## config.mk

```make
export PLATFORM = ihp-sg13g2
export DESIGN_NAME = alu_sequencer
export DESIGN_NICKNAME = d
export VERILOG_FILES = /design/src/rtl/alu_sequencer.sv
export SDC_FILE = /design/constraint.sdc
export NUM_CORES = 1
export LEC_CHECK = 0
export ABC_AREA = 1
export ABC_CLOCK_PERIOD_IN_PS = 1800
export BUFFER_PORTS_ARGS = -buffer_cell sg13g2_buf_2
export CAP_MARGIN = 10
export CORE_ASPECT_RATIO = 1.2
export CORE_MARGIN = 20
export CORE_UTILIZATION = 56
export CTS_BUF_LIST = sg13g2_buf_2
export DETAILED_ROUTE_END_ITERATION = 6
export PLACE_DENSITY = 0.95
export SYNTH_ARGS = -nofsm -noshare
export SYNTH_HDL_FRONTEND = slang
export SYNTH_SLANG_ARGS = --single-unit
export TNS_END_PERCENT = 30
```

## constraint.sdc

```tcl
create_clock -name clock -period 1.8 [get_ports clock]
set_clock_uncertainty 0.15 [all_clocks]
set_input_delay 0.18 -clock clock [delete_from_list [all_inputs] [get_ports clock]]
set_output_delay 0.18 -clock clock [all_outputs]
set_load 0.005 [all_outputs]
```

## src/rtl/alu_sequencer.sv

```systemverilog
// Initiator-side sequencer for the combinational ALU: accept, settle, capture Z, respond.
// Optional ALU_FLAGS_EN adds registered rsp_zero / rsp_neg result flags.
module alu_sequencer #(
    parameter int EXEC_CYCLES   = 1,
    parameter int MULDIV_CYCLES = 4
) (
    input  logic        clock,
    input  logic        clear,
    input  logic        req_valid,
    output logic        req_ready,
    input  logic [3:0]  req_op,
    input  logic [31:0] req_a,
    input  logic [31:0] req_b,
    output logic [31:0] alu_Y,
    output logic [31:0] alu_BusMuxOut,
    output logic [3:0]  alu_op,
    output logic        alu_enable,
    input  logic [63:0] alu_C,
    output logic        rsp_valid,
    input  logic        rsp_ready,
    output logic [31:0] rsp_lo,
    output logic [31:0] rsp_hi,
    output logic        rsp_err,
    output logic [31:0] hi_reg,
    output logic [31:0] lo_reg
`ifdef ALU_FLAGS_EN
    ,
    output logic        rsp_zero,
    output logic        rsp_neg
`endif
);

    typedef enum logic [1:0] {
        IDLE = 2'd0,
        EXEC = 2'd1,
        RESP = 2'd2
    } state_t;

    localparam logic [3:0] OP_MUL  = 4'd6;
    localparam logic [3:0] OP_DIV  = 4'd7;
    localparam logic [3:0] OP_LAST = 4'd12;
    localparam logic [3:0] EXEC_N  = 4'(EXEC_CYCLES);
    localparam logic [3:0] MULDIV_N = 4'(MULDIV_CYCLES);

    state_t      state_q, state_d;
    logic [3:0]  count_q, count_d;
    logic [3:0]  op_q, op_d;
    logic [31:0] y_q, y_d;
    logic [31:0] bus_q, bus_d;
    logic [31:0] lo_q, lo_d;
    logic [31:0] hi_q, hi_d;
    logic        err_q, err_d;
    logic [31:0] hi_reg_q, hi_reg_d;
    logic [31:0] lo_reg_q, lo_reg_d;
    logic        zero_q, zero_d;
    logic        neg_q, neg_d;

    function automatic logic is_muldiv(input logic [3:0] op);
        return (op == OP_MUL) || (op == OP_DIV);
    endfunction

    always_ff @(posedge clock or negedge clear) begin
        if (!clear) begin
            state_q  <= IDLE;
            count_q  <= '0;
            op_q     <= '0;
            y_q      <= '0;
            bus_q    <= '0;
            lo_q     <= '0;
            hi_q     <= '0;
            err_q    <= 1'b0;
            hi_reg_q <= '0;
            lo_reg_q <= '0;
            zero_q   <= 1'b0;
            neg_q    <= 1'b0;
        end else begin
            state_q  <= state_d;
            count_q  <= count_d;
            op_q     <= op_d;
            y_q      <= y_d;
            bus_q    <= bus_d;
            lo_q     <= lo_d;
            hi_q     <= hi_d;
            err_q    <= err_d;
            hi_reg_q <= hi_reg_d;
            lo_reg_q <= lo_reg_d;
            zero_q   <= zero_d;
            neg_q    <= neg_d;
        end
    end

    always_comb begin
        state_d  = state_q;
        count_d  = count_q;
        op_d     = op_q;
        y_d      = y_q;
        bus_d    = bus_q;
        lo_d     = lo_q;
        hi_d     = hi_q;
        err_d    = err_q;
        hi_reg_d = hi_reg_q;
        lo_reg_d = lo_reg_q;
        zero_d   = zero_q;
        neg_d    = neg_q;

        case (state_q)
            IDLE: begin
                if (req_valid && req_ready) begin
                    op_d  = req_op;
                    y_d   = req_a;
                    bus_d = req_b;
                    if (req_op > OP_LAST) begin
                        lo_d    = '0;
                        hi_d    = '0;
                        err_d   = 1'b1;
                        zero_d  = 1'b0;
                        neg_d   = 1'b0;
                        count_d = '0;
                        state_d = RESP;
                    end else if (req_op == OP_DIV && req_b == '0) begin
                        // Divide-by-zero never reaches the ALU
                        lo_d    = '1;
                        hi_d    = req_a;
                        err_d   = 1'b1;
                        zero_d  = 1'b0;
                        neg_d   = 1'b0;
                        count_d = '0;
                        state_d = RESP;
                    end else begin
                        count_d = is_muldiv(req_op) ? MULDIV_N : EXEC_N;
                        state_d = EXEC;
                    end
                end
            end
            EXEC: begin
                count_d = count_q - 4'd1;
                // <= also catches a zero count so EXEC can never stall
                if (count_q <= 4'd1) begin
                    count_d = '0;
                    lo_d    = alu_C[31:0];
                    hi_d    = alu_C[63:32];
                    err_d   = 1'b0;
                    zero_d  = (alu_C == 64'd0);
                    neg_d   = (op_q == OP_MUL) ? alu_C[63] : alu_C[31];
                    state_d = RESP;
                end
            end
            RESP: begin
                if (rsp_ready) begin
                    state_d = IDLE;
                    if (is_muldiv(op_q) && !err_q) begin
                        hi_reg_d = hi_q;
                        lo_reg_d = lo_q;
                    end
                end
            end
            default: begin
                state_d = IDLE;
            end
        endcase
    end

    assign req_ready     = clear && (state_q == IDLE);
    assign rsp_valid     = (state_q == RESP);
    assign alu_enable    = (state_q == EXEC);
    assign alu_Y         = y_q;
    assign alu_BusMuxOut = bus_q;
    assign alu_op        = op_q;
    assign rsp_lo        = lo_q;
    assign rsp_hi        = hi_q;
    assign rsp_err       = err_q;
    assign hi_reg        = hi_reg_q;
    assign lo_reg        = lo_reg_q;

`ifdef ALU_FLAGS_EN
    assign rsp_zero = zero_q;
    assign rsp_neg  = neg_q;
`else
    logic unused_flags;
    assign unused_flags = zero_q ^ neg_q;
`endif

endmodule
```

### Word level (Yosys, flattened, before mapping)

Index checks and enable logic that the tools add are counted.

| word-level totals | value |
|---|---|
| output and inout bits | 200 |
| word-level logic and storage cells | 65 |
| ROM bits | 0 |
| flip-flop bits (word level) | 203 |
| memories | 0 |
| RAM bits | 0 |
| bits in latches | 0 |

| operators by class | value |
|---|---|
| shifts and indexed selects | 0 |
| reduce and logical (&&, ||, !) cells | 15 |
| add/sub/neg operators | 1 |
| div/mod/pow operators | 0 |
| bitwise operators | 0 |
| equality and inequality tests | 10 |
| $mul | 0 |
| magnitude comparators | 2 |
| muxes and demuxes | 27 |

Operator list:

| cell | number |
|---|---|
| $mux W32 | 8 |
| $pmux W32 S2 | 2 |
| $logic_not A32 Y1 | 1 |
| $eq A4 B3 Y1 const B | 4 |
| $mux W2 | 5 |
| $mux W3 | 3 |
| $mux W4 | 2 |
| $pmux W4 S2 | 1 |
| $pmux W2 S3 | 1 |
| $reduce_and A3 Y1 | 2 |
| $gt A4 B4 Y1 const B | 1 |
| $le A4 B1 Y1 const B | 1 |
| $logic_and A1 B1 Y1 | 4 |
| $mux W1 | 4 |
| $ne A2 B1 Y1 const B | 2 |
| $reduce_and A2 Y1 | 2 |
| $reduce_and A4 Y1 | 1 |
| $sub A4 B1 Y4 const B | 1 |
| $ne A3 B3 Y1 const B | 1 |
| $eq A2 B1 Y1 const B | 1 |
| $eq A2 B2 Y1 const B | 1 |
| $logic_not A2 Y1 | 1 |
| $logic_or A1 B1 Y1 | 2 |
| $ne A2 B2 Y1 const B | 1 |
| other kinds (3) | 3 |

### Depth between registers and ports, before layout

Gate-level depths: netlist (run 1).

| depth | value |
|---|---|
| depth after elaboration | 7 |
| mapped depth | 12 |

### Least setup slack after synthesis (run 1)

OpenSTA, ideal clock, no wires.

| timing | value |
|---|---|
| path kind | register to register |
| from | register state_q[1] |
| to | register hi_reg_q[0], in the netlist hi_reg[0] |
| cell stages (with the launch flop) | 7 |
| data required time | 1,532 ps |
| slack | 585 ps |
| arrival | 947 ps |
| path through | dfrbpq_1 -> inv_1 -> nor2_1 -> nand4_1 -> buf_1 -> buf_2 -> mux2_1 |

| on the way | value |
|---|---|
| word-level cells in the longest chain between the ends | 2 |

Ends and longest elaborated chain:

| what | line | text |
|---|---|---|
| start: declaration | 45 | `state_t state_q, state_d;` |
| start signal: assignment | 77 | `state_q <= state_d;` |
| $eq A2 B2 Y1 | -- |  |
| net rsp_valid | 19 | `output logic rsp_valid,` |
| $reduce_and A3 Y1 (no source line) | -- |  |
| end signal: assignment | 85 | `hi_reg_q <= hi_reg_d;` |
| end: declaration | 53 | `logic [31:0] hi_reg_q, hi_reg_d;` |

The timed path passes the listed nets, and every way through them passes these cells.
A chain may end at the register's enable or synchronous reset.

### Worst setup path in the final report (run 1)

| timing | value |
|---|---|
| from | input port req_op[1] |
| to | register hi_q[14], in the netlist rsp_hi[14] |

| on the way | value |
|---|---|
| word-level cells in the longest chain between the ends | 4 |

Ends and longest elaborated chain:

| what | line | text |
|---|---|---|
| start: declaration | 11 | `input logic [3:0] req_op,` |
| $gt A4 B4 Y1 or $eq A4 B3 Y1 (tied branches) | 112, 120 |  |
| $mux W32 or $logic_and A1 B1 Y1 (tied branches) | 112, 120 |  |
| $mux W32 or $ne A3 B3 Y1 (tied branches) | -- |  |
| $pmux W32 S2 or $reduce_and A4 Y1 (tied branches) | -- |  |
| end signal: assignment | 83 | `hi_q <= hi_d;` |
| end: declaration | 51 | `logic [31:0] hi_q, hi_d;` |

Parallel ways exist; a longest one is shown, timed or not. The select of a mux whose other input is x is not followed.

==> results.sh, run 1 <==
export IMPL_cp_cell_sequence="dlygate4sd3_1, buf_2, inv_1, nor3_1, nand2_1, nor2_1, nand2_1, nand2_2, buf_1, buf_1, nand3_1, nand2_1"
export IMPL_slew_violations=0
export IMPL_tapCellCount=0
export IMPL_ir_drop_mv=13.22
export IMPL_crit_arrival_ps=1860
export IMPL_final_design_area_no_fill_um2=22520
export IMPL_cts_sinks=203
export IMPL_worst_skew_pair_late_latency_ps=410
export IMPL_fanout_violations=0
export IMPL_ys_top_cells_by_area="dfrbpq_1 (62%), mux2_1 (10%), nand2_1 (10%)"
export IMPL_worst_slew_pin_transition_ps=295.4
export IMPL_result_of_the_run="finished clean"
export IMPL_power_density_nw_per_um2=733.0
export IMPL_initial_cell_density_of_the_core=0.5739
export IMPL_post_synth_inst_count=847
export IMPL_layout_commonest_cell="buf_2"
export IMPL_viasPerCell=6.280
export IMPL_cts_buffers_inserted=53
export IMPL_ys_ff_latch=203
export IMPL_die_outline_area_um2=43960
export IMPL_cp_common_cell="nand2_1"
export IMPL_rows=48
export IMPL_globalRouteOverflowTotal=0
export IMPL_critPathRequiredTime_ps=1940
export IMPL_dp_hpwl_um=33120
export IMPL_route_detailed_wl_per_inst_um=34.63
export IMPL_dpl_worst_slack_ps=101.4
export IMPL_finish_net_count=1576
export IMPL_totalPowerFinal_mw=16.51
export IMPL_detailroute_wirelength_metal3_um=17730
export IMPL_postPlaceCellArea_um2=19590
export IMPL_syn2layout_area_growth_pct=39.93
export IMPL_timing_critical_path_slowest_cell_delay_ps=370
export IMPL_gp_congestion=0.6159
export IMPL_core_area_um2=28040
export IMPL_cts_htree_levels=3
export IMPL_syn_nets=983
export IMPL_drt_antenna_violating_nets=0
export IMPL_fin_util=0.8031
export IMPL_worst_slack_ps=79.31
export IMPL_setup_repair_after_global_routing_missed_its_margin="true"
export IMPL_routedLengthmetal2_um=26440
export IMPL_slowest_stage_cell_cp="dlygate4sd3_1"
export IMPL_layout_worst_path_cycle_share=0.9559
export IMPL_synth_warnings=1
export IMPL_synth_largest_type_area_fraction=0.6179
export IMPL_fillers=937
export IMPL_final_hold_viol_count=0
export IMPL_leakage_nw=565.1
export IMPL_clock_root_cell="buf_2"
export IMPL_grt_first_pass_wirelength_um=73250
export IMPL_timing_final_crit_period_ps=1721
export IMPL_slew_headroom=0.8822
export IMPL_first_global_vias=8774
export IMPL_maxUsedRoutingLayer="Metal5"
export IMPL_drc=0
export IMPL_i_o_pins=336
export IMPL_initialDrtViolationCount=800
export IMPL_numPlacedInstances=1250
export IMPL_drt_first_pass_iters=5
export IMPL_timing_setup_critical_path_class="in2reg"
export IMPL_vias=9250
export IMPL_detailroute_wirelength_metal4_um=6831
export IMPL_layout_common_cells="buf_2 (401), nand2_1 (222), dfrbpq_1 (203)"
export IMPL_antenna_violations_before_repair=0
export IMPL_synthesis_area_um2=16090
export IMPL_dominant_cell_type_by_area_after_synthesis="dfrbpq_1"
export IMPL_placement_io_buffers=335
export IMPL_clkSlewWorstSetupHoldPaths_ps=60
export IMPL_die_extent_in_x_um=194.8
export IMPL_fmax_mhz=581.2
export IMPL_max_cap_viol_count=0
export IMPL_synth_yosys_seq_area_share=0.6179
export IMPL_setup_violations=0
export IMPL_track_usage=0.1501
export IMPL_die_height_um=225.7
export IMPL_largest_net_degree_at_the_start_of_global_routing=9
export IMPL_cp_start_kind="input port"
export IMPL_final_instance_count_excl_fill=1473
export IMPL_yosys_cell_types_count=21
export IMPL_layout_drive_gt1_share=0.2851
export IMPL_post_synth_cell_area_avg_um2=19.00
export IMPL_final_hold_worst_slack_ps=145.0
export IMPL_clock_path_buffers=3
export IMPL_cp_max_fo=8
export IMPL_cts_tree="built"
export IMPL_cp_end_kind="flip-flop"
export IMPL_route_final_wire_length_um=51010
export IMPL_fin_tns_setup_ps=0
export IMPL_antenna_cells_inserted=0
export IMPL_min_delay_path_class="reg2reg"
[report_power, final]
| group | internal, mW | total (mW) | switching [mW] |
|---|---|---|---|
| combinational | 2.39 | 5.08 | 2.69 |
| sequential | 8.67 | 9.54 | 0.874 |
| clock | 0.696 | 1.89 | 1.19 |
| total | 11.8 | 16.5 | 4.75 |
[critical path: cells and delay by family]
kind                   cells  cell delay [ps]
buffers and inverters      5              900
and+or+nand+nor            7              780
[per-layer routing]
| layer | up-vias | GRT usage |
|---|---|---|
| Metal1 | 4167 | - |
| Metal2 | 4373 | 0.4129 |
| Metal3 | 708 | 0.1774 |
| Metal4 | 2 | 0.04529 |
| Metal5 | - | 0 |
[synth_stat cells, drive strengths merged]
cell type,instances
nand3,69
inv,56
a21oi,4
nor2,24
nor3,6
mux2,92
o21ai,74
nand2,224
nor2b,2
nand4,2
a22oi,2
buf,54
and2,1
nand2b,2
a21o,32
dfrbpq,203
[cells by family after synthesis]
group	count (synthesis)	share of synthesized area
AO/OA/AOI/OAI	112	0.07057
buffers and inverters	110	0.04882
multiplexers	92	0.1037
flip-flops	203	0.6179
AND/OR/NAND/NOR	330	0.1590
[area by class of cell]
class / instances / area [um^2] / area share
flip-flops and latches: 203 / 9945 / 0.4416
clock inverters: 31 / 201.4 / 0.008943
clock buffers: 57 / 517.1 / 0.02296
multi-input cells: 534 / 5367 / 0.2383
repair buffers: 592 / 6185 / 0.2747
inverters: 56 / 304.8 / 0.01354
[path summary, 6_finish.rpt]
kind | start | end | slack, ps | depth (start not counted)
min reg2reg | count_q[3] | count_q[3] | 140 | 2
max | req_op[1] | rsp_hi[14] | 80 | 12
max reg2reg | state_q[0] | rsp_hi[13] | 150 | 9
min | count_q[3] | count_q[3] | 140 | 2
max in group asynchronous | clear | alu_Y[3] | 180 | 7
min in group asynchronous | clear | count_q[3] | 380 | 3
[timing repair]
item	4_1_cts	5_1_grt
hold endpoints to repair	137	0
setup endpoints to repair	1	5
setup buffers	0	0
gates resized for setup	1	2
hold buffers	135	0
(Power assumes the default switching activity.)
==> run 2, diff against run 1 <==
--- a/config.mk
+++ b/config.mk
@@ -7,14 +7,16 @@
 export LEC_CHECK = 0
 export ABC_AREA = 1
 export ABC_CLOCK_PERIOD_IN_PS = 1800
-export BUFFER_PORTS_ARGS = -buffer_cell sg13g2_buf_2
+export BUFFER_PORTS_ARGS = -buffer_cell sg13g2_buf_4
 export CAP_MARGIN = 10
 export CORE_ASPECT_RATIO = 1.2
 export CORE_MARGIN = 20
 export CORE_UTILIZATION = 56
 export CTS_BUF_LIST = sg13g2_buf_2
 export DETAILED_ROUTE_END_ITERATION = 6
+export MAX_ROUTING_LAYER = Metal4
 export PLACE_DENSITY = 0.95
+export RECOVER_POWER = 100
 export SYNTH_ARGS = -nofsm -noshare
 export SYNTH_HDL_FRONTEND = slang
 export SYNTH_SLANG_ARGS = --single-unit
==> run 2 against run 1 <==
Against the previous run: utilization grew 5.4 points; critical endpoint is now rsp_hi[2]; cell area up 6.7%; die area stayed put; critical path depth is 2 higher; first-iteration DRC count up 12%; power grew 3.7%; critical path type unchanged; maximum frequency up 0.94%; clock-buffer cell count is the same; sequential share of layout area down 2.8 points; highest routed layer is now Metal4; non-clock buffer count increased by 15.
==> results.sh, run 2 (same netlist as run 1, synthesis figures left out) <==
export IMPL_finish_net_count=1591
export IMPL_cts_tree="built"
export IMPL_fin_util=0.8571
export IMPL_cts_buffers_inserted=53
export IMPL_die_extent_in_x_um=194.8
export IMPL_drt_first_pass_iters=5
export IMPL_power_density_nw_per_um2=712.0
export IMPL_layout_commonest_cell="nand2_1"
export IMPL_gp_congestion=0.7701
export IMPL_fin_tns_setup_ps=0
export IMPL_cp_end_kind="flip-flop"
export IMPL_i_o_pins=336
export IMPL_max_cap_viol_count=0
export IMPL_viasPerCell=6.582
export IMPL_setup_violations=0
export IMPL_cp_max_fo=6
export IMPL_layout_drive_gt1_share=0.1419
export IMPL_placement_io_buffers=335
export IMPL_crit_arrival_ps=1830
export IMPL_netsw_mw=5.015
export IMPL_critPathRequiredTime_ps=1930
export IMPL_timing_reg2reg_worst_path_depth=9
export IMPL_worst_skew_pair_late_latency_ps=440
export IMPL_clock_path_buffers=3
export IMPL_min_delay_path_class="reg2reg"
export IMPL_final_hold_viol_count=0
export IMPL_route_detailed_wl_per_inst_um=38.08
export IMPL_power_share_combinational=0.335
export IMPL_initialDrtViolationCount=893
export IMPL_setup_worst_path_end="rsp_hi[2]"
export IMPL_layout_worst_path_cycle_share=0.9471
export IMPL_slew_violations=0
export IMPL_critical_register_to_register_path_endpoint="alu_Y[22]"
export IMPL_core_area_um2=28040
export IMPL_die_outline_area_um2=43960
export IMPL_slew_headroom=0.8747
export IMPL_crit_start="req_b[16]"
export IMPL_fanout_violations=0
export IMPL_cp_start_kind="input port"
export IMPL_timing_setup_critical_path_class="in2reg"
export IMPL_globalRouteOverflowTotal=0
export IMPL_vias=9696
export IMPL_antenna_violations_before_repair=0
export IMPL_swShare=0.2930
export IMPL_die_height_um=225.7
export IMPL_tapCellCount=0
export IMPL_result_of_the_run="finished clean"
export IMPL_antenna_cells_inserted=0
export IMPL_layout_common_cells="nand2_1 (222), dfrbpq_1 (203), buf_1 (167)"
export IMPL_p_int_mw=12.10
export IMPL_reg_to_reg_start="state_q[1]"
export IMPL_rows=48
export IMPL_dp_hpwl_um=35270
export IMPL_seqPwrFrac=0.557
export IMPL_reg2reg_slack_ps=110
export IMPL_setup_repair_after_global_routing_missed_its_margin="false"
export IMPL_syn2layout_area_growth_pct=49.36
export IMPL_worst_slew_pin_transition_ps=314.2
export IMPL_track_usage=0.2294
export IMPL_clock_root_cell="buf_2"
export IMPL_timing_final_crit_period_ps=1705
export IMPL_leakage_nw=489.6
export IMPL_ir_drop_mv=16.11
export IMPL_first_global_vias=9287
export IMPL_route_final_wire_length_um=56090
export IMPL_clkPwrFrac=0.108
export IMPL_grt_first_pass_wirelength_um=80500
export IMPL_drc=0
export IMPL_cts_sinks=203
export IMPL_largest_net_degree_at_the_start_of_global_routing=9
export IMPL_initial_cell_density_of_the_core=0.5739
export IMPL_fillers=808
export IMPL_fmax_mhz=586.6
export IMPL_clkSlewWorstSetupHoldPaths_ps=60
export IMPL_cts_htree_levels=3
export IMPL_drt_antenna_violating_nets=0
==> run 2: power groups by stage <==
stage	clock network, mW	registers (mW)	logic (mW)
after floorplan	0	9.39	2.22
after global placement	0	9.57	5.38
after detailed placement	0	9.63	5.64
after CTS	1.71	9.57	5.90
after global routing	1.98	9.65	6.18
final	1.85	9.53	5.74
==> run 2: worst min path at each step <==
stage	start	endpoint	depth (start not counted)
2_1_floorplan	count_q[3]	count_q[3]	2
3_3_place_gp	count_q[3]	count_q[3]	2
3_5_place_dp	count_q[3]	count_q[3]	2
4_1_cts	req_valid	state_q[0]	5
5_1_grt	req_a[13]	alu_Y[13]	4
6_report	count_q[3]	count_q[3]	2
==> run 2: critical path, stage by stage <==
cell           delay (ps)
dlygate4sd3_1         370
buf_4                  80
inv_1                  60
nand2_1                80
nor2_1                 90
nand2_1               140
nor2_1                100
nand2_1               110
nand2_2                80
nand2_2                70
buf_1                 170
buf_1                 160
nand2_1                60
nand2_1                70
==> run 2: metal layers <==
metal	up-vias	track usage	wire length, um
Metal1	4186	-	-
Metal2	4746	0.4646	29750
Metal3	764	0.1943	19420
Metal4	0	0.04012	6915
Metal5	-	-	0
==> run 2: repair_timing <==
item,CTS,global route
gates resized for setup,0,4
endpoints found under the setup margin,0,20
setup buffers,0,2
endpoints found under the hold margin,136,1
hold buffers,134,1
==> run 2: cell type report <==
class | instances | area (um^2) | share of cell area
sequential | 203 | 9945 | 0.4137
clock buffer | 57 | 517.1 | 0.02151
clock inverter | 16 | 88.91 | 0.003699
inverter | 56 | 304.8 | 0.01268
timing repair buffer | 607 | 7818 | 0.3253
multi-input combinational | 534 | 5363 | 0.2231
==> run 2: per-stage QoR <==
stage / instance area (um^2) / instances / power (mW) / setup slack [ps] / hold slack (ps)
after floorplan: 16090 / 847 / 11.60 / 585.2 / 99.02
after global placement: 21510 / 1263 / 14.96 / 127.2 / 117.2
after detailed placement: 21510 / 1263 / 15.27 / 103.3 / 122.2
after CTS: 24300 / 1470 / 17.18 / 135.1 / 0.9520
after global routing: 24040 / 1473 / 17.81 / 3.793 / 140.2
final: 24040 / 1473 / 17.12 / 95.30 / 137.4
